This design was run with modified .lib files in place of the original ASAP7 PDK's. Gate delays, capacitances and power were changed (see the excerpt below), so these are not the results of the original ASAP7. The PDK's .lef, .gds and wire RC files are unchanged.

<file path="config.mk">
export PLATFORM = asap7
export DESIGN_NAME = chronos_fetch
export DESIGN_NICKNAME = d
export VERILOG_FILES = /design/src/rtl/chronos_fetch.sv
export SDC_FILE = /design/constraint.sdc
export NUM_CORES = 1
export LEC_CHECK = 0
export BUFFER_PORTS_ARGS = -buffer_cell BUFx2_ASAP7_75t_R
export CAP_MARGIN = 20
export CORE_ASPECT_RATIO = 0.7
export CORE_MARGIN = 1.2
export CORE_UTILIZATION = 48
export CORNER = TC
export CTS_BUF_LIST = BUFx8_ASAP7_75t_R BUFx16f_ASAP7_75t_R
export CTS_CLUSTER_SIZE = 12
export DETAILED_ROUTE_END_ITERATION = 16
export MAX_ROUTING_LAYER = M5
export PLACE_DENSITY = 0.72
export SLEW_MARGIN = 20
export SYNTH_ARGS = -nofsm -noshare
export SYNTH_HDL_FRONTEND = slang
export SYNTH_SLANG_ARGS = --single-unit
export TC_NLDM_LIB_FILES = /design/modified/asap7sc7p5t_AO_RVT_TT_nldm_211120.lib /design/modified/asap7sc7p5t_INVBUF_RVT_TT_nldm_220122.lib /design/modified/asap7sc7p5t_OA_RVT_TT_nldm_211120.lib /design/modified/asap7sc7p5t_SIMPLE_RVT_TT_nldm_211120.lib /design/modified/asap7sc7p5t_SEQ_RVT_TT_nldm_220123.lib
</file>
<file path="constraint.sdc">
# times in ps, capacitances in fF
create_clock -name clk -period 440 [get_ports clk]
set_clock_uncertainty 5 [all_clocks]
set_input_delay 66 -clock clk [delete_from_list [all_inputs] [get_ports clk]]
set_output_delay 66 -clock clk [all_outputs]
set_load 3 [all_outputs]
</file>
<file path="src/rtl/chronos_fetch.sv">
// chronos_fetch: instruction-fetch stage of the chronos RV32I core.
//
// Owns the PC, issues word-aligned fetches to instruction memory and buffers
// in-order responses in a 2-entry output queue feeding decode. A redirect
// from execute flushes the queue and turns every outstanding fetch stale.
// Stale responses are then counted down and dropped.
//
// Ports
//   clk             core clock, rising edge
//   rst             asynchronous reset, active low
//   imem_req_valid  fetch request valid
//   imem_req_ready  memory accepts the request
//   imem_req_addr   fetch address, word aligned
//   imem_rsp_valid  in-order response valid (cannot be backpressured)
//   imem_rsp_data   instruction word
//   redirect_valid  control-flow redirect from execute
//   redirect_pc     redirect target (bits [1:0] ignored)
//   dcd_valid       {dcd_pc, dcd_inst} valid to decode
//   dcd_ready       decode accepts
//   dcd_pc          PC of the presented instruction
//   dcd_inst        presented instruction (NOP_INST when not valid)
module chronos_fetch #(
  parameter logic [31:0] RESET_PC = 32'h0000_0000,
  parameter logic [31:0] NOP_INST = 32'h0000_0013
) (
  input  logic        clk,
  input  logic        rst,
  output logic        imem_req_valid,
  input  logic        imem_req_ready,
  output logic [31:0] imem_req_addr,
  input  logic        imem_rsp_valid,
  input  logic [31:0] imem_rsp_data,
  input  logic        redirect_valid,
  input  logic [31:0] redirect_pc,
  output logic        dcd_valid,
  input  logic        dcd_ready,
  output logic [31:0] dcd_pc,
  output logic [31:0] dcd_inst
);

  // Control state
  logic        r_run;
  logic [31:0] r_fetch_pc;
  logic [1:0]  r_count;
  logic [1:0]  r_live;
  logic [1:0]  r_drop;

  // Pending-PC queue (occupancy is r_live) and output queue (occupancy r_count)
  logic [31:0] r_pend0;
  logic [31:0] r_pend1;
  logic [31:0] r_q0_pc;
  logic [31:0] r_q0_inst;
  logic [31:0] r_q1_pc;
  logic [31:0] r_q1_inst;

  logic        w_deq;
  logic        w_acc;
  logic        w_keep;
  logic        w_enq;
  logic        w_stale_rsp;
  logic [2:0]  w_credit;
  logic [31:0] w_redir_pc;

  logic [31:0] w_fetch_pc_n;
  logic [1:0]  w_live_n;
  logic [1:0]  w_drop_n;
  logic [1:0]  w_count_n;
  logic [1:0]  w_cnt_mid;
  logic [1:0]  w_live_after_pop;
  logic [31:0] w_pend0_n;
  logic [31:0] w_pend1_n;
  logic [31:0] w_q0_pc_n;
  logic [31:0] w_q0_inst_n;
  logic [31:0] w_q1_pc_n;
  logic [31:0] w_q1_inst_n;

  assign w_redir_pc  = redirect_pc & 32'hFFFF_FFFC;

  assign dcd_valid   = (r_count != 2'd0) && !redirect_valid;
  assign w_deq       = dcd_valid && dcd_ready;
  assign dcd_pc      = r_q0_pc;
  assign dcd_inst    = dcd_valid ? r_q0_inst : NOP_INST;

  // Credit counts every slot a request could end up needing in the output
  // queue; a dequeue this cycle frees one immediately so 1-cycle memory
  // sustains one fetch per cycle.
  assign w_credit    = {1'b0, r_live} + {1'b0, r_drop} + {1'b0, r_count}
                     - {2'b00, w_deq};
  assign imem_req_valid = r_run && !redirect_valid && (w_credit < 3'd2);
  assign imem_req_addr  = r_fetch_pc;
  assign w_acc       = imem_req_valid && imem_req_ready;

  // A response either belongs to a live request (pops a pending PC) or to a
  // stale one (only decrements the drop count).
  assign w_keep      = imem_rsp_valid && (r_drop == 2'd0);
  assign w_stale_rsp = imem_rsp_valid && (r_drop != 2'd0);
  assign w_enq       = w_keep && !redirect_valid;

  always_comb begin
    w_fetch_pc_n = r_fetch_pc;
    if (redirect_valid) begin
      w_fetch_pc_n = w_redir_pc;
    end else if (w_acc) begin
      w_fetch_pc_n = r_fetch_pc + 32'd4;
    end
  end

  always_comb begin
    w_live_n = r_live + {1'b0, w_acc} - {1'b0, w_keep};
    w_drop_n = r_drop - {1'b0, w_stale_rsp};
    if (redirect_valid) begin
      // Everything still in flight after this cycle's response becomes stale.
      w_live_n = 2'd0;
      w_drop_n = r_drop - {1'b0, w_stale_rsp} + r_live - {1'b0, w_keep};
    end
  end

  always_comb begin
    w_live_after_pop = r_live - {1'b0, w_keep};
    w_pend0_n        = w_keep ? r_pend1 : r_pend0;
    w_pend1_n        = r_pend1;
    if (w_acc) begin
      if (w_live_after_pop == 2'd0) begin
        w_pend0_n = r_fetch_pc;
      end else begin
        w_pend1_n = r_fetch_pc;
      end
    end
  end

  always_comb begin
    w_q0_pc_n   = r_q0_pc;
    w_q0_inst_n = r_q0_inst;
    w_q1_pc_n   = r_q1_pc;
    w_q1_inst_n = r_q1_inst;
    w_cnt_mid   = r_count - {1'b0, w_deq};
    if (w_deq) begin
      w_q0_pc_n   = r_q1_pc;
      w_q0_inst_n = r_q1_inst;
    end
    w_count_n = w_cnt_mid;
    if (w_enq) begin
      if (w_cnt_mid == 2'd0) begin
        w_q0_pc_n   = r_pend0;
        w_q0_inst_n = imem_rsp_data;
      end else begin
        w_q1_pc_n   = r_pend0;
        w_q1_inst_n = imem_rsp_data;
      end
      w_count_n = w_cnt_mid + 2'd1;
    end
    if (redirect_valid) begin
      w_count_n = 2'd0;
    end
  end

  // State registers
  always_ff @(posedge clk or negedge rst) begin
    if (!rst) begin
      r_run      <= 1'b0;
      r_fetch_pc <= RESET_PC;
      r_count    <= 2'd0;
      r_live     <= 2'd0;
      r_drop     <= 2'd0;
      r_q0_pc    <= RESET_PC;
    end else begin
      r_run      <= 1'b1;
      r_fetch_pc <= w_fetch_pc_n;
      r_count    <= w_count_n;
      r_live     <= w_live_n;
      r_drop     <= w_drop_n;
      r_q0_pc    <= w_q0_pc_n;
    end
  end

  // Queue payload; only meaningful while the matching occupancy covers it.
  always_ff @(posedge clk) begin
    r_pend0   <= w_pend0_n;
    r_pend1   <= w_pend1_n;
    r_q0_inst <= w_q0_inst_n;
    r_q1_pc   <= w_q1_pc_n;
    r_q1_inst <= w_q1_inst_n;
  end

  a_no_queue_overflow: assert property (
    @(posedge clk) disable iff (!rst) !(w_enq && (w_cnt_mid == 2'd2)));

endmodule

</file>
<file path="asap7_excerpts/config.mk">
# Excerpt of asap7/config.mk
# A value set with ?= is a default, which the design's own settings replace.
export DONT_USE_CELLS          = *x1p*_ASAP7* *xp*_ASAP7*
export DONT_USE_CELLS          += SDF* ICG*
export PLACE_DENSITY ?= 0.60
export MIN_ROUTING_LAYER       ?= M2
export MIN_CLK_ROUTING_LAYER   ?= M4
export MAX_ROUTING_LAYER       ?= M7
</file>
<file path="asap7_excerpts/tech.lef">
# Excerpt of asap7/lef/asap7_tech_1x_201209.lef
LAYER M1
  TYPE ROUTING ;
  DIRECTION VERTICAL ;
  PITCH 0.036 ;
  WIDTH 0.018 ;
END M1
LAYER M2
  TYPE ROUTING ;
  DIRECTION HORIZONTAL ;
  WIDTH 0.018 ;
  PITCH 0.045 0.036 ;
END M2
LAYER M3
  TYPE ROUTING ;
  DIRECTION VERTICAL ;
  PITCH 0.036 ;
  WIDTH 0.018 ;
END M3
LAYER M4
  TYPE ROUTING ;
  DIRECTION HORIZONTAL ;
  PITCH 0.048 ;
  WIDTH 0.024 ;
END M4
LAYER M5
  TYPE ROUTING ;
  DIRECTION VERTICAL ;
  PITCH 0.048 ;
  WIDTH 0.024 ;
END M5
LAYER M6
  TYPE ROUTING ;
  DIRECTION HORIZONTAL ;
  PITCH 0.064 ;
  WIDTH 0.032 ;
END M6
LAYER M7
  TYPE ROUTING ;
  DIRECTION VERTICAL ;
  PITCH 0.064 ;
  WIDTH 0.032 ;
  TYPE ROUTING ;
  DIRECTION VERTICAL ;
END M7
# Excerpt of asap7/lef/asap7sc7p5t_28_R_1x_220121a.lef
SITE asap7sc7p5t
  CLASS CORE ;
  SIZE 0.054 BY 0.270 ;
END asap7sc7p5t
</file>
<file path="asap7_excerpts/setRC.tcl">
# Excerpt of asap7/setRC.tcl
# kohm/um and fF/um, for estimates until the routed wires are extracted.
set_layer_rc -layer M2 -resistance 4.62311E-02 -capacitance 1.84542E-01
set_layer_rc -layer M3 -resistance 3.63251E-02 -capacitance 1.53955E-01
set_layer_rc -layer M4 -resistance 2.03083E-02 -capacitance 1.89434E-01
set_layer_rc -layer M5 -resistance 1.93005E-02 -capacitance 1.71593E-01
set_layer_rc -layer M6 -resistance 1.18619E-02 -capacitance 1.76146E-01
set_layer_rc -layer M7 -resistance 1.25311E-02 -capacitance 1.47030E-01
set_wire_rc -signal -resistance 3.23151E-02 -capacitance 1.73323E-01
set_wire_rc -clock -resistance 5.13971E-02 -capacitance 1.44549E-01
</file>
<file path="asap7_excerpts/modified/cells.lib">
/* Modified .lib (not the original ASAP7 values) */
/* Excerpt of the modified library that the flow read. It holds, for a selection of cell families,
   the type with the most total area after synthesis (run 1). Some cells of the worst setup path
   after layout (run 1) are included. Delay tables are given for some arcs of that path, cut to the
   rows and columns near its slews and loads. Where several tables fit an arc's edges, the slowest
   sets its delay; tables that set no delay on this path are left out. The other tables are samples,
   cut to their first index points. All files have the units and conditions of the first. Other
   cells, attributes and tables are omitted. */
/* /design/modified/asap7sc7p5t_AO_RVT_TT_nldm_211120.lib (modified) */
library (asap7sc7p5t_AO_RVT_TT_nldm_211120) {
  delay_model : table_lookup;
  capacitive_load_unit (1,ff);
  leakage_power_unit : "1pW";
  time_unit : "1ps";
  voltage_unit : "1V";
  input_threshold_pct_fall : 50;
  input_threshold_pct_rise : 50;
  nom_voltage : 0.7;
  output_threshold_pct_fall : 50;
  output_threshold_pct_rise : 50;
  slew_lower_threshold_pct_fall : 10;
  slew_lower_threshold_pct_rise : 10;
  slew_upper_threshold_pct_fall : 90;
  slew_upper_threshold_pct_rise : 90;
  lu_table_template (delay_template_7x7_x1) {
    variable_1 : input_net_transition;
    variable_2 : total_output_net_capacitance;
  }
  power_lut_template (power_template_7x7_x1) {
    variable_1 : input_transition_time;
    variable_2 : total_output_net_capacitance;
  }
  cell (AO21x1_ASAP7_75t_R) {
    area : 0.08748;
    leakage_power () {
      value : 76.4398;
    }
    pin (Y) {
      direction : output;
      function : "(A1 * A2) + (B)";
      max_capacitance : 46.08;
      timing () {
        related_pin : "A1";
        timing_sense : positive_unate;
        timing_type : combinational;
        cell_rise (delay_template_7x7_x1) {
          index_1 ("5, 10");
          index_2 ("0.72, 1.44, 2.88");
          values ( \
            "14.8091, 17.7157, 22.9974", \
            "15.7931, 18.6983, 23.9752" \
          );
        }
      }
      internal_power () {
        related_pin : "B";
        when : "(!A1 * !A2)";
        rise_power (power_template_7x7_x1) {
          index_1 ("5, 10, 20");
          index_2 ("0.72, 1.44, 2.88");
          values ( \
            "0.0596325, 0.0620243, 0.0639825", \
            "0.0571781, 0.0594348, 0.061465", \
            "0.0547732, 0.0566752, 0.0592372" \
          );
        }
      }
    }
    pin (A1) {
      direction : input;
      capacitance : 0.500422;
      rise_capacitance : 0.500422;
      fall_capacitance : 0.492731;
    }
    pin (A2) {
      direction : input;
      capacitance : 0.513018;
      rise_capacitance : 0.513018;
      fall_capacitance : 0.512649;
    }
    pin (B) {
      direction : input;
      capacitance : 0.513663;
      rise_capacitance : 0.508059;
      fall_capacitance : 0.513663;
    }
  }
}
/* /design/modified/asap7sc7p5t_INVBUF_RVT_TT_nldm_220122.lib (modified) */
library (asap7sc7p5t_INVBUF_RVT_TT_nldm_211120) {
  lu_table_template (delay_template_7x7_x1) {
    variable_1 : input_net_transition;
    variable_2 : total_output_net_capacitance;
  }
  cell (BUFx2_ASAP7_75t_R) {
    area : 0.0729;
    leakage_power () {
      value : 61.3917;
    }
    pin (Y) {
      direction : output;
      function : "A";
      max_capacitance : 92.16;
      timing () {
        related_pin : "A";
        timing_sense : positive_unate;
        timing_type : combinational;
        cell_fall (delay_template_7x7_x1) {
          index_1 ("10, 20");
          index_2 ("2.88, 5.76");
          values ( \
            "14.1671, 17.3777", \
            "16.3597, 19.5295" \
          );
        }
      }
    }
    pin (A) {
      direction : input;
      capacitance : 0.395366;
      rise_capacitance : 0.395366;
      fall_capacitance : 0.39533;
    }
  }
  cell (INVx1_ASAP7_75t_R) {
    area : 0.04374;
    leakage_power () {
      value : 26.091;
    }
    pin (Y) {
      direction : output;
      function : "!A";
      max_capacitance : 46.08;
      timing () {
        related_pin : "A";
        timing_sense : negative_unate;
        timing_type : combinational;
        cell_rise (delay_template_7x7_x1) {
          index_1 ("5, 10, 20");
          index_2 ("0.72, 1.44");
          values ( \
            "5.24943, 7.47935", \
            "6.61151, 8.82808", \
            "8.81083, 11.6041" \
          );
        }
      }
    }
    pin (A) {
      direction : input;
      capacitance : 0.638526;
      rise_capacitance : 0.638526;
      fall_capacitance : 0.638236;
    }
  }
}
/* /design/modified/asap7sc7p5t_OA_RVT_TT_nldm_211120.lib (modified) */
library (asap7sc7p5t_OA_RVT_TT_nldm_211120) {
  lu_table_template (delay_template_7x7_x1) {
    variable_1 : input_net_transition;
    variable_2 : total_output_net_capacitance;
  }
  cell (OA211x2_ASAP7_75t_R) {
    area : 0.11664;
    leakage_power () {
      value : 82.3919;
    }
    pin (Y) {
      direction : output;
      function : "(A1 * B * C) + (A2 * B * C)";
      max_capacitance : 92.16;
      timing () {
        related_pin : "A1";
        timing_sense : positive_unate;
        timing_type : combinational;
        cell_rise (delay_template_7x7_x1) {
          index_1 ("5, 10");
          index_2 ("1.44, 2.88, 5.76");
          values ( \
            "28.9146, 33.5162, 41.1991", \
            "30.4633, 35.0707, 42.7444" \
          );
        }
      }
    }
    pin (A1) {
      direction : input;
      capacitance : 0.42464;
      rise_capacitance : 0.420317;
      fall_capacitance : 0.42464;
    }
    pin (A2) {
      direction : input;
      capacitance : 0.44971;
      rise_capacitance : 0.449486;
      fall_capacitance : 0.44971;
    }
    pin (B) {
      direction : input;
      capacitance : 0.342616;
      rise_capacitance : 0.342616;
      fall_capacitance : 0.337168;
    }
    pin (C) {
      direction : input;
      capacitance : 0.351875;
      rise_capacitance : 0.351875;
      fall_capacitance : 0.344395;
    }
  }
}
/* /design/modified/asap7sc7p5t_SIMPLE_RVT_TT_nldm_211120.lib (modified) */
library (asap7sc7p5t_SIMPLE_RVT_TT_nldm_211120) {
  lu_table_template (delay_template_7x7_x1) {
    variable_1 : input_net_transition;
    variable_2 : total_output_net_capacitance;
  }
  power_lut_template (power_template_7x7_x1) {
    variable_1 : input_transition_time;
    variable_2 : total_output_net_capacitance;
  }
  cell (AND2x2_ASAP7_75t_R) {
    area : 0.08748;
    leakage_power () {
      value : 55.4208;
    }
    pin (Y) {
      direction : output;
      function : "(A * B)";
      max_capacitance : 92.16;
      timing () {
        related_pin : "A";
        timing_sense : positive_unate;
        timing_type : combinational;
        cell_rise (delay_template_7x7_x1) {
          index_1 ("10, 20, 40");
          index_2 ("1.44, 2.88, 5.76, 11.52");
          values ( \
            "20.6363, 24.2075, 30.4549, 42.0724", \
            "22.944, 26.5091, 32.7406, 44.3676", \
            "26.7385, 30.3632, 36.6882, 48.3509" \
          );
        }
      }
    }
    pin (A) {
      direction : input;
      capacitance : 0.333495;
      rise_capacitance : 0.333495;
      fall_capacitance : 0.324371;
    }
    pin (B) {
      direction : input;
      capacitance : 0.363162;
      rise_capacitance : 0.362957;
      fall_capacitance : 0.363162;
    }
  }
  cell (FAx1_ASAP7_75t_R) {
    area : 0.20412;
    leakage_power () {
      value : 123.07;
    }
    pin (CON) {
      direction : output;
      function : "(!A * !B) + (!A * !CI) + (!B * !CI)";
      max_capacitance : 46.08;
    }
    pin (SN) {
      direction : output;
      function : "(A * B * !CI) + (A * !B * CI) + (!A * B * CI) + (!A * !B * !CI)";
      max_capacitance : 46.08;
      timing () {
        related_pin : "B";
        timing_sense : positive_unate;
        timing_type : combinational;
        when : "(A * !CI)";
        cell_fall (delay_template_7x7_x1) {
          index_1 ("10, 20, 40");
          index_2 ("1.44, 2.88");
          values ( \
            "34.5878, 52.4064", \
            "36.351, 54.2035", \
            "39.7387, 57.6399" \
          );
        }
      }
    }
    pin (A) {
      direction : input;
      capacitance : 1.51638;
      rise_capacitance : 1.51333;
      fall_capacitance : 1.51638;
    }
    pin (B) {
      direction : input;
      capacitance : 1.65727;
      rise_capacitance : 1.65656;
      fall_capacitance : 1.65727;
    }
    pin (CI) {
      direction : input;
      capacitance : 1.2404;
      rise_capacitance : 1.23861;
      fall_capacitance : 1.2404;
    }
  }
  cell (NAND2x1_ASAP7_75t_R) {
    area : 0.08748;
    leakage_power () {
      value : 66.6019;
    }
    pin (Y) {
      direction : output;
      function : "(!A) + (!B)";
      max_capacitance : 46.08;
      internal_power () {
        related_pin : "B";
        rise_power (power_template_7x7_x1) {
          index_1 ("5, 10");
          index_2 ("0.72, 1.44");
          values ( \
            "0.176444, 0.183463", \
            "0.169503, 0.175002" \
          );
        }
      }
    }
    pin (A) {
      direction : input;
      capacitance : 0.980281;
      rise_capacitance : 0.980281;
      fall_capacitance : 0.944431;
    }
    pin (B) {
      direction : input;
      capacitance : 0.980428;
      rise_capacitance : 0.978955;
      fall_capacitance : 0.980428;
    }
  }
  cell (NAND3x1_ASAP7_75t_R) {
    area : 0.16038;
    pin (Y) {
      direction : output;
      function : "(!A) + (!B) + (!C)";
      max_capacitance : 46.08;
      timing () {
        related_pin : "C";
        timing_sense : negative_unate;
        timing_type : combinational;
        cell_rise (delay_template_7x7_x1) {
          index_1 ("10, 20");
          index_2 ("1.44, 2.88");
          values ( \
            "20.7987, 27.2485", \
            "24.6767, 31.2065" \
          );
        }
      }
    }
    pin (A) {
      direction : input;
      capacitance : 1.28064;
      rise_capacitance : 1.27957;
      fall_capacitance : 1.28064;
    }
    pin (B) {
      direction : input;
      capacitance : 1.24773;
      rise_capacitance : 1.24773;
      fall_capacitance : 1.1951;
    }
    pin (C) {
      direction : input;
      capacitance : 1.19592;
      rise_capacitance : 1.19592;
      fall_capacitance : 1.13832;
    }
  }
  cell (NOR2x1_ASAP7_75t_R) {
    area : 0.08748;
    leakage_power () {
      value : 41.852;
    }
    pin (Y) {
      direction : output;
      function : "(!A * !B)";
      max_capacitance : 46.08;
    }
    pin (A) {
      direction : input;
      capacitance : 1.04141;
      rise_capacitance : 1.00229;
      fall_capacitance : 1.04141;
    }
    pin (B) {
      direction : input;
      capacitance : 1.05787;
      rise_capacitance : 1.05787;
      fall_capacitance : 1.0553;
    }
  }
  cell (NOR3x1_ASAP7_75t_R) {
    area : 0.16038;
    pin (Y) {
      direction : output;
      function : "(!A * !B * !C)";
      max_capacitance : 46.08;
      timing () {
        related_pin : "C";
        timing_sense : negative_unate;
        timing_type : combinational;
        cell_fall (delay_template_7x7_x1) {
          index_1 ("10, 20, 40, 80");
          index_2 ("0.72, 1.44");
          values ( \
            "8.184, 9.765", \
            "10.2858, 11.8816", \
            "13.8646, 15.8235", \
            "18.9005, 21.572" \
          );
        }
      }
    }
    pin (A) {
      direction : input;
      capacitance : 1.36847;
      rise_capacitance : 1.36847;
      fall_capacitance : 1.36527;
    }
    pin (B) {
      direction : input;
      capacitance : 1.32934;
      rise_capacitance : 1.27605;
      fall_capacitance : 1.32934;
    }
    pin (C) {
      direction : input;
      capacitance : 1.28461;
      rise_capacitance : 1.22569;
      fall_capacitance : 1.28461;
    }
  }
  cell (OR3x1_ASAP7_75t_R) {
    area : 0.08748;
    leakage_power () {
      value : 53.3447;
    }
    pin (Y) {
      direction : output;
      function : "(A) + (B) + (C)";
      max_capacitance : 46.08;
      timing () {
        related_pin : "C";
        timing_sense : positive_unate;
        timing_type : combinational;
        cell_fall (delay_template_7x7_x1) {
          index_1 ("5, 10");
          index_2 ("1.44, 2.88, 5.76");
          values ( \
            "23.9671, 28.4827, 36.3052", \
            "24.8298, 29.352, 37.1515" \
          );
        }
      }
    }
    pin (A) {
      direction : input;
      capacitance : 0.490952;
      rise_capacitance : 0.490952;
      fall_capacitance : 0.489212;
    }
    pin (B) {
      direction : input;
      capacitance : 0.459041;
      rise_capacitance : 0.449647;
      fall_capacitance : 0.459041;
    }
    pin (C) {
      direction : input;
      capacitance : 0.459279;
      rise_capacitance : 0.449008;
      fall_capacitance : 0.459279;
    }
  }
  cell (TIEHIx1_ASAP7_75t_R) {
    area : 0.04374;
    leakage_power () {
      value : 0.47349;
    }
    pin (H) {
      direction : output;
      function : "1";
    }
  }
  cell (XNOR2x2_ASAP7_75t_R) {
    area : 0.16038;
    leakage_power () {
      value : 127.73;
    }
    pin (Y) {
      direction : output;
      function : "(A * B) + (!A * !B)";
      max_capacitance : 92.16;
      timing () {
        related_pin : "A";
        timing_sense : positive_unate;
        timing_type : combinational;
        when : "B";
        cell_rise (delay_template_7x7_x1) {
          index_1 ("5, 10");
          index_2 ("1.44, 2.88, 5.76");
          values ( \
            "17.205, 20.1086, 25.0949", \
            "18.1121, 21.0153, 26.0027" \
          );
        }
      }
    }
    pin (A) {
      direction : input;
      capacitance : 0.748944;
      rise_capacitance : 0.745663;
      fall_capacitance : 0.748944;
    }
    pin (B) {
      direction : input;
      capacitance : 0.724068;
      rise_capacitance : 0.724068;
      fall_capacitance : 0.643543;
    }
  }
}
/* /design/modified/asap7sc7p5t_SEQ_RVT_TT_nldm_220123.lib (modified) */
library (asap7sc7p5t_SEQ_RVT_TT_nldm_220123) {
  lu_table_template (delay_template_7x7) {
    variable_1 : input_net_transition;
    variable_2 : total_output_net_capacitance;
  }
  power_lut_template (passive_power_template_7x1) {
    variable_1 : input_transition_time;
  }
  cell (DFFASRHQNx1_ASAP7_75t_R) {
    area : 0.37908;
    pin (QN) {
      direction : output;
      function : "IQN";
      max_capacitance : 46.08;
      timing () {
        related_pin : "CLK";
        timing_sense : non_unate;
        timing_type : rising_edge;
        cell_fall (delay_template_7x7) {
          index_1 ("5, 10, 20");
          index_2 ("5.76, 11.52");
          values ( \
            "47.5807, 60.3334", \
            "48.601, 61.3565", \
            "50.5852, 63.3418" \
          );
        }
      }
    }
    pin (CLK) {
      direction : input;
      capacitance : 0.41198;
      rise_capacitance : 0.41198;
      fall_capacitance : 0.410375;
    }
    pin (D) {
      direction : input;
      capacitance : 0.499894;
      rise_capacitance : 0.499894;
      fall_capacitance : 0.497292;
    }
    pin (RESETN) {
      direction : input;
      capacitance : 0.658413;
      rise_capacitance : 0.658413;
      fall_capacitance : 0.656218;
    }
    pin (SETN) {
      direction : input;
      capacitance : 0.960711;
      rise_capacitance : 0.958744;
      fall_capacitance : 0.960711;
    }
    ff (IQN,IQNN) {
      clear : "!SETN";
      clocked_on : "CLK";
      next_state : "!D";
      preset : "!RESETN";
    }
  }
  cell (DFFHQNx1_ASAP7_75t_R) {
    area : 0.2916;
    leakage_power () {
      value : 153.924;
    }
    pin (QN) {
      direction : output;
      function : "IQN";
      max_capacitance : 46.08;
    }
    pin (CLK) {
      direction : input;
      capacitance : 0.422515;
      rise_capacitance : 0.422276;
      fall_capacitance : 0.422515;
      internal_power () {
        when : "(!D * !QN)";
        fall_power (passive_power_template_7x1) {
          index_1 ("5, 10");
          values ( \
            "0.550884, 0.547589" \
          );
        }
      }
    }
    pin (D) {
      direction : input;
      capacitance : 0.497352;
      rise_capacitance : 0.497352;
      fall_capacitance : 0.494578;
    }
    ff (IQN,IQNN) {
      clocked_on : "CLK";
      next_state : "!D";
    }
  }
}
</file>
(results with the modified .lib)
Word-level counts from Yosys, hierarchy flattened:

Index checks and enable logic that the tools add are counted.

* word-level logic and storage cells: 59
* bits in latches: 0
* bits in read-only memories: 0
* output and inout port bits: 98
* bits in registers: 231
* memory bits (writable): 0
* input port bits: 70
* memories: 0

* reduce and logical (&&, ||, !) cells: 17
* bitwise operators: 2
* multipliers: 0
* muxes and demuxes: 16
* order comparisons: 1
* add/sub/neg operators: 12
* eq/ne operators: 0
* divide/modulo/power cells: 0
* shift operators: 0

Operator list (count)
* two-way mux 32 bit: 12
* adder 32 x 3 -> 32 bit (second input constant): 1
* subtractor 2 x 1 -> 2 bit: 5
* logical AND 1 bit: 8
* two-way mux 2 bit: 4
* zero test 2 bit: 3
* nonzero test 2 bit: 3
* AND reduction 2 bit: 2
* adder 2 x 2 -> 3 bit: 1
* adder 3 x 2 -> 3 bit: 1
* < comparator 3 x 2 -> 1 bit (second input constant): 1
* subtractor 3 x 1 -> 3 bit: 1
* adder 2 x 1 -> 2 bit: 1
* adder 2 x 1 -> 2 bit (second input constant): 1
* adder 2 bit: 1
* inverter 1 bit: 2
* zero test 1 bit: 1

Depth between registers and ports, before layout:

Gate-level depths: netlist (run 1).

* depth after elaboration: 10
* depth in mapped cells: 17
* depth with buffers taken out: 10

Least setup slack after synthesis (run 1):

No wires, ideal clock.

* path kind: input port to flip-flop
* start point: input dcd_ready
* end point: register r_fetch_pc[26], in the netlist imem_req_addr[26]
* library setup time: 4.0 ps
* path buffers: 7
* arrival: 387.9 ps
* data required time: 431.0 ps
* setup slack: 43.0 ps
* cell stages on the path: 17
* cells stage by stage: BUFx3 INVx1 OR3x1 BUFx2 BUFx2 OR2x2 BUFx2 FAx1 XNOR2x2 OR5x1 AO21x1 BUFx6f AND2x4 BUFx12f OR5x1 OA211x2 BUFx6f

* longest elaborated chain between the ends: 6

RTL lines
* start, declared: RTL line 36 `input logic dcd_ready,`
* logical AND 1 bit: RTL line 80 `assign w_deq = dcd_valid && dcd_ready;`
* subtractor 3 x 1 -> 3 bit: RTL line 88 `- {2'b00, w_deq};`
* < comparator 3 x 2 -> 1 bit: RTL line 89 `assign imem_req_valid = r_run && !redirect_valid && (w_credit < 3'd2);`
* logical AND 1 bit: RTL line 89
* logical AND 1 bit: RTL line 91 `assign w_acc = imem_req_valid && imem_req_ready;`
* nonzero test 2 bit (no source line)
* end signal, assigned: RTL line 168 `r_fetch_pc <= w_fetch_pc_n;`
* end, declared: RTL line 43 `logic [31:0] r_fetch_pc;`

Every way passes these cells.
A chain may end at the register's enable or synchronous reset.

Worst setup path after layout (run 1):

* start point: register r_count[1]
* end point: output imem_req_valid

* longest elaborated chain between the ends: 6
* elaborated cells between the ends (all ways): 7
* those cells by class: add/sub: 2; order compare: 1; reduce/logical: 4

RTL lines
* start, declared: RTL line 44 `logic [1:0] r_count;`
* start signal, assigned: RTL line 169 `r_count <= w_count_n;`
* branches (longest 3 deep; another with adder 3 x 2 -> 3 bit)
* subtractor 3 x 1 -> 3 bit (*): RTL line 88
* < comparator 3 x 2 -> 1 bit (*): RTL line 89
* logical AND 1 bit (*): RTL line 89
* end, declared: RTL line 28 `output logic imem_req_valid,`

Every way passes the cells marked *.

Use of the excerpt's cells after synthesis (run 1):

Cells by type
* DFFHQNx1: count 154, area of all instances 44.906 um^2
* DFFASRHQNx1: count 68, area of all instances 25.777 um^2
* NAND2x1: count 172, area of all instances 15.047 um^2
* AO21x1: count 169, area of all instances 14.784 um^2
* OA211x2: count 104, area of all instances 12.131 um^2
* INVx1: count 170, area of all instances 7.436 um^2
* BUFx2: count 99, area of all instances 7.217 um^2
* AND2x2: count 47, area of all instances 4.112 um^2
* NOR2x1: count 37, area of all instances 3.237 um^2
* OR3x1: count 23, area of all instances 2.012 um^2
* XNOR2x2: count 9, area of all instances 1.443 um^2
* NAND3x1: count 2, area of all instances 0.321 um^2
* FAx1: count 1, area of all instances 0.204 um^2
* NOR3x1: count 1, area of all instances 0.160 um^2
* TIEHIx1: count 1, area of all instances 0.044 um^2
* other types (25): count 161, area of all instances 17.831 um^2
* all cells: count 1218, area of all instances 156.662 um^2

Cell delays on the worst setup path of the routed design (run 1):

Extracted parasitics: loads include the wires, and delays are computed at the effective capacitance, not at the whole load.

* path kind: flip-flop to output port
* clock arrival at the launching flip-flop: 49.2 ps

Arcs
* DFFASRHQNx1: arc CLK to QN, edge in and out rise to fall, input wire delay 0.0 ps, input slew 7.4 ps, output load 8.29 fF, cell delay 53.3 ps, arrival at the output 102.5 ps
* AND2x2: arc B to Y, edge in and out fall to fall, input wire delay 1.0 ps, input slew 45.2 ps, output load 0.55 fF, cell delay 29.7 ps, arrival at the output 133.2 ps
* OR3x1: arc C to Y, edge in and out fall to fall, input wire delay 0.0 ps, input slew 8.2 ps, output load 1.62 fF, cell delay 25.0 ps, arrival at the output 158.3 ps
* OR2x2: arc B to Y, edge in and out fall to fall, input wire delay 0.1 ps, input slew 14.0 ps, output load 1.90 fF, cell delay 20.1 ps, arrival at the output 178.4 ps
* FAx1: arc B to SN, edge in and out fall to fall, input wire delay 0.2 ps, input slew 10.1 ps, output load 2.28 fF, cell delay 44.3 ps, arrival at the output 223.0 ps
* AND2x2: arc A to Y, edge in and out fall to fall, input wire delay 0.3 ps, input slew 47.1 ps, output load 1.23 fF, cell delay 33.0 ps, arrival at the output 256.2 ps
* NAND3x1: arc C to Y, edge in and out fall to rise, input wire delay 0.1 ps, input slew 10.3 ps, output load 2.49 fF, cell delay 25.5 ps, arrival at the output 281.8 ps
* AND2x2: arc A to Y, edge in and out rise to rise, input wire delay 0.2 ps, input slew 37.8 ps, output load 3.65 fF, cell delay 31.5 ps, arrival at the output 313.5 ps
* NOR3x1: arc C to Y, edge in and out rise to fall, input wire delay 0.2 ps, input slew 21.9 ps, output load 0.85 fF, cell delay 10.9 ps, arrival at the output 324.7 ps
* BUFx2: arc A to Y, edge in and out fall to fall, input wire delay 0.1 ps, input slew 15.0 ps, output load 3.20 fF, cell delay 15.5 ps, arrival at the output 340.2 ps

* arrival: 340.6 ps
* data required time: 369.0 ps
* setup slack: 28.4 ps

(results with the modified .lib)
==> flow_summary.toml, run 1 <==
[status]
status = "finished, final reports clean"

[placement]
dp_hpwl_mm = 2.23
place_congestion = 0.582
io_buffer_count = 163

[power_and_ir_drop]
pwr-share-comb_pct = 33.2
p_clk_share_pct = 22.6
ir_drop_uv = 5210
switchingPower_uw = 844
swShare_pct = 31.9
pwr-share-seq_pct = 44.2
total_leakage_power_uw = 0.0826
p_int_uw = 1800
p_per_area_nw_per_um2 = 14900

[critical_path]
critPathBufInv = 1
path_cells = "AND2x2 > OR3x1 > OR2x2 > FAx1 > AND2x2 > NAND3x1 > AND2x2 > NOR3x1 > BUFx2"
cpMostUsedCell = "AND2x2"
rr_startpoint = "r_count[1]"
rrSetupSlack_ps = 39
crit_family = "simple AND/OR/NAND/NOR gates"
slowest_stage = "DFFASRHQNx1"
r2r-end = "r_pend1[22]"
cp.required_ps = 369
worstPathMaxFanout = 10
slowest_delay_ps = 53
worst_setup_path_startpoint = "r_count[1]"
critical_path_arrival_ps = 341
crit_type = "reg -> out"
r2r_cells = 11
start_kind = "flop"
crit_path_end_kind = "primary output"

[detailed_routing]
drt_iter0_drc = 270
drtAntennaViolNets = 0
drc = 0
num_vias = 11000
wire_per_inst_um = 2.22
via_per_inst = 7.31
first_pass_iters = 4
totalWireLength_mm = 3.36

[global_route]
grt_pass1_vias = 10100
busiest_layer = "M2"
grtUsageTotal_pct = 12.3
grt_overflow = 0
grt_start_max_net_pins = 127
grtUsagem3_pct = 17.6
grt_use_m2_pct = 24.5
grt_pass1_wl_mm = 5.24
grt_use_m4_pct = 2.40

[floorplan]
ios = 168
die_y_um = 17.5
rows = 55
die-width_um = 24.0
core_area_um2 = 320
start_util_pct = 49.0
die-area_um2 = 420

[clock_tree]
cts_buffer_depth = 3
ctsHoldBuffers = 0
cts_root_buf = "BUFx8"
postCtsSetupBuffers = 0
htreeDepth = 1
cts_tree = "built"
cts.sinks = 222
cts-resized-gates = 0
clk_latency_ps = 49
cts-buffers-inserted = 22
cts.clk_slew.worst_paths_ps = 7

[sta]
finalSetupTns_ps = 0
maxSlewViolCount = 0
hold_viol = 0
post-route-period-util_pct = 93.5
slew_headroom_pct = 30.6
fmaxAchievable_mhz = 2430
finalCriticalPeriod_ps = 412
max_slew.worst_pin.slew_ps = 222
setup_viol = 0
rsz0062_at_grt = "no"

[synthesis]
syn_area_per_cell_um2 = 0.129
netlist_area_um2 = 157
yosysUniqueCellTypes = 40
ys_seq_area_share_pct = 45.1
syn_inst = 1218
yosys_most_used_dff = "DFFHQNx1"
ys.warnings.count = 1
yosys_register_bits = 222
async_flop_share_pct = 30.6

[cells_and_area]
layout_commonest_cell = "NAND2x1"
diodes = 0
final_cell_mix = "NAND2x1 (172), INVx1 (170), AO21x1 (168)"
drive_above_1_share_pct = 33.6
final_nets = 1457
final_util_pct = 55.6
area_growth_pct = 13.6

[hold_path]
min_to = "imem_req_addr[18]"
hold_path_class = "in -> reg"
min_path_cells = 2
worstHoldStart = "redirect_pc[18]"

[flow_run]
cap_violations = 0
## power groups by stage
stage | registers (µW) | clock network, µW | logic [µW]
floorplan | 1150 | 0 | 754
global placement | 1170 | 0 | 867
detailed placement | 1180 | 0 | 876
CTS | 1170 | 603 | 882
global route | 1190 | 622 | 939
finish | 1170 | 597 | 879
## sequential cells by signal, summed over array words and instances, names as in the netlist
name	cells
r_q1_pc	30
r_pend0	30
r_pend1	30
dcd_pc	31
r_q0_inst	32
r_drop	2
r_q1_inst	32
r_run	1
r_live	2
imem_req_addr	30
r_count	2
## metal layers
metal  part of all wire, %  routed length (µm)
M6                       0                   0
M4                     9.1                 307
M7                       0                   0
M5                     3.8                 128
M3                      44                1470
M2                      43                1460
## worst reg2reg max path, stage by stage, from the launching register on
cell         delay [ps]
DFFASRHQNx1          53
AND2x2               31
OR3x1                25
OR2x2                20
FAx1                 17
XNOR2x2              32
OR5x1                35
AO21x1               41
AO21x2               33
BUFx6f               18
NAND2x1              51
OA21x2               27
## cell usage after synthesis, types with 3 or more instances
library cell  number  area, µm²
INVx1            170       7.44
DFFHQNx1         154       44.9
NAND2x1          172       15.0
AO21x1           169       14.8
OR4x1             16       1.63
OR3x1             23       2.01
AND4x1             4      0.408
OR2x2             13       1.14
AO32x1            12       1.40
AND2x2            47       4.11
OR5x1              5      0.583
AO221x1            3      0.437
BUFx2             99       7.22
BUFx6f             4      0.583
AND3x1            13       1.14
OAI21x1            4      0.467
OA21x2            68       6.94
XNOR2x2            9       1.44
DFFASRHQNx1       68       25.8
NOR2x1            37       3.24
OA211x2          104       12.1
## final cells by class
cell class                      instances  area [µm²]
Clock buffer                           37        9.39
Clock inverter                          1      0.0875
Fill cell                            1713         142
Inverter                              170        7.44
Multi-Input combinational cell        716        69.9
Sequential cell                       222        70.7
Tap cell                              110        3.21
Tie cell                               71        3.11
Timing Repair Buffer                  183        14.2
## how the worst max path moves through the flow
| stage | to | cells past startpoint | slack [ps] |
|---|---|---|---|
| floorplan | imem_req_addr[26] | 17 | 43 |
| global placement | imem_req_addr[18] | 11 | 54 |
| detailed placement | r_pend0[22] | 13 | 48 |
| CTS | imem_req_valid | 9 | 33 |
| global route | imem_req_valid | 9 | 19 |
| finish | imem_req_valid | 9 | 28 |
## per-stage QoR
step / worst slack, ps / total power [µW] / hold slack (ps) / area [µm²] / instances
2_1_floorplan: 43.0 / 1900 / 33.8 / 160 / 1287
3_3_place_gp: 53.5 / 2040 / 35.5 / 168 / 1471
3_5_place_dp: 47.5 / 2050 / 35.9 / 168 / 1471
4_1_cts: 32.6 / 2660 / 27.9 / 178 / 1509
5_1_grt: 18.9 / 2750 / 26.7 / 178 / 1510
6_report: 28.4 / 2650 / 29.0 / 178 / 1510
## kinds of logic (layout without fill, tap and decap cells)
logic type | after synthesis | after routing | share of synthesized area (%)
AO/OA/AOI/OAI | 370 | 370 | 24.1
XOR/XNOR | 10 | 10 | 1.02
adder cells (fa/ha/maj) | 1 | 1 | 0.130
buffers and inverters | 278 | 391 | 10.2
flip-flops | 222 | 222 | 45.1
other | 2 | 71 | 0.0558
AND/OR/NAND/NOR | 335 | 335 | 19.3
Note: power is estimated with default switching activity, not from simulation.
==> inputs of run 2 (changes only) <==
- RECOVER_POWER: default -> 25
- SLEW_MARGIN: 20 -> default
(results with the modified .lib)
==> run 2 against run 1 <==
Effect of this change:
- final cell count is essentially flat
- via count is essentially flat
- critical path type unchanged
- clock power is essentially flat
- utilization shrank 0.10 points
- the run now ends with slew limit unresolved
- sequential power is essentially flat
- wire length is the same
- cell area shrank 0.19%
- worst setup slack gained 0.99 ps
- combinational power is essentially flat
- die area is the same
- critical path depth is the same
==> flow_summary.toml, run 2 (same netlist as run 1, synthesis figures left out) <==
[clock_tree]
cts_buffer_depth = 3
ctsHoldBuffers = 0
cts.sinks = 222
cts-buffers-inserted = 22
postCtsSetupBuffers = 0
cts_tree = "built"
cts_root_buf = "BUFx8"
cts.clk_slew.worst_paths_ps = 7
clk_latency_ps = 49
htreeDepth = 1
cts-resized-gates = 0

[cells_and_area]
drive_above_1_share_pct = 33.5
area_growth_pct = 13.4
num-fill-cells = 1712
layout_commonest_cell = "NAND2x1"
multiInputGateArea_um2 = 69.9
diodes = 0
final_cell_mix = "NAND2x1 (172), INVx1 (170), AO21x1 (168)"
seq_area_um2 = 70.7
final_nets = 1456
finalNonFillerCells = 1509

[global_route]
grt_pass1_vias = 10100
grt_overflow = 0
grt_start_max_net_pins = 127
grt_pass1_wl_mm = 5.24
grtUsageTotal_pct = 12.3

[placement]
post-place-cells = 1471
io_buffer_count = 163
place_congestion = 0.582
place_ws_ps = 47.5
dp_hpwl_mm = 2.23

[detailed_routing]
drc = 0
drt_iter0_drc = 255
wire_per_inst_um = 2.23
totalWireLength_mm = 3.36
num_vias = 11100
drtAntennaViolNets = 0
first_pass_iters = 4
via_per_inst = 7.32

[critical_path]
start_kind = "flop"
critical_path_arrival_ps = 340
rr_startpoint = "r_count[0]"
cp.required_ps = 369
crit_type = "reg -> out"
r2r-end = "r_pend1[22]"
worstPathMaxFanout = 9
rrSetupSlack_ps = 33
crit_path_end_kind = "primary output"
r2r_cells = 11

[sta]
rsz0062_at_grt = "no"
slew_headroom_pct = -19.6
hold_viol = 0
finalCriticalPeriod_ps = 411
maxSlewViolCount = 54
post-route-period-util_pct = 93.3
max_slew.worst_pin.slew_ps = 383
setup_viol = 0
finalSetupTns_ps = 0
final.setup.worst_slack_ps = 29.4
fmaxAchievable_mhz = 2440

[hold_path]
min_to = "imem_req_addr[18]"
worstHoldStart = "redirect_pc[18]"
min_path_cells = 2
hold_path_class = "in -> reg"

[power_and_ir_drop]
total_leakage_power_uw = 0.0821
ir_drop_uv = 5210
p_per_area_nw_per_um2 = 14900

[floorplan]
die_y_um = 17.5
core_area_um2 = 320
die-area_um2 = 420
start_util_pct = 49.0
die-width_um = 24.0
rows = 55
ios = 168

[status]
violations = "slew limit"
status = "finished, violations left"

[flow_run]
cap_violations = 0
[run 2: where the power goes]
part / switching [µW] / internal (µW)
combinational: 461 / 418
clock: 209 / 387
sequential: 173 / 996
total: 843 / 1800
[run 2: worst max-delay path by stage]
stage	end	startpoint	depth (start not counted)
floorplan	imem_req_addr[26]	dcd_ready	17
global placement	imem_req_addr[18]	dcd_ready	11
detailed placement	r_pend0[22]	dcd_ready	13
CTS	imem_req_valid	r_count[1]	9
global route	imem_req_valid	r_count[0]	9
finish	imem_req_valid	r_count[0]	9
[run 2: routing by layer]
| layer | vias to the layer above | wire length [µm] | track usage [%] |
|---|---|---|---|
| M7 | - | 0 | - |
| M6 | 0 | 0 | - |
| M5 | 0 | 125 | 1.98 |
| M4 | 141 | 306 | 2.40 |
| M3 | 620 | 1480 | 17.6 |
| M2 | 6030 | 1440 | 24.5 |
| M1 | 4260 | - | - |
[run 2: cell type report]
type / instances / area share [%]
flip-flops and latches: 222 / 39.8
tie cells: 71 / 1.75
inverters: 170 / 4.19
multi-input cells: 716 / 39.3
clock inverters: 1 / 0.0493
well taps: 110 / 1.81
clock buffers: 37 / 5.29
repair buffers: 182 / 7.78
[run 2: critical path, stage by stage (launching register included)]
cell and delay (ps):
DFFASRHQNx1 51, AND2x2 31, OR3x1 25, OR2x2 20
FAx1 44, AND2x2 33, NAND3x1 25, AND2x2 31
NOR3x1 11, BUFx2 15
[run 2: stage by stage]
step | utilization (%) | instance area, µm² | hold WS [ps] | total power, µW
6_report | 55.5 | 178 | 28.6 | 2650
5_1_grt | 55.5 | 178 | 26.7 | 2750
4_1_cts | 55.5 | 178 | 27.9 | 2660
3_5_place_dp | 52.5 | 168 | 35.9 | 2050
3_3_place_gp | 52.5 | 168 | 35.5 | 2040
2_1_floorplan | - | 160 | 33.8 | 1900
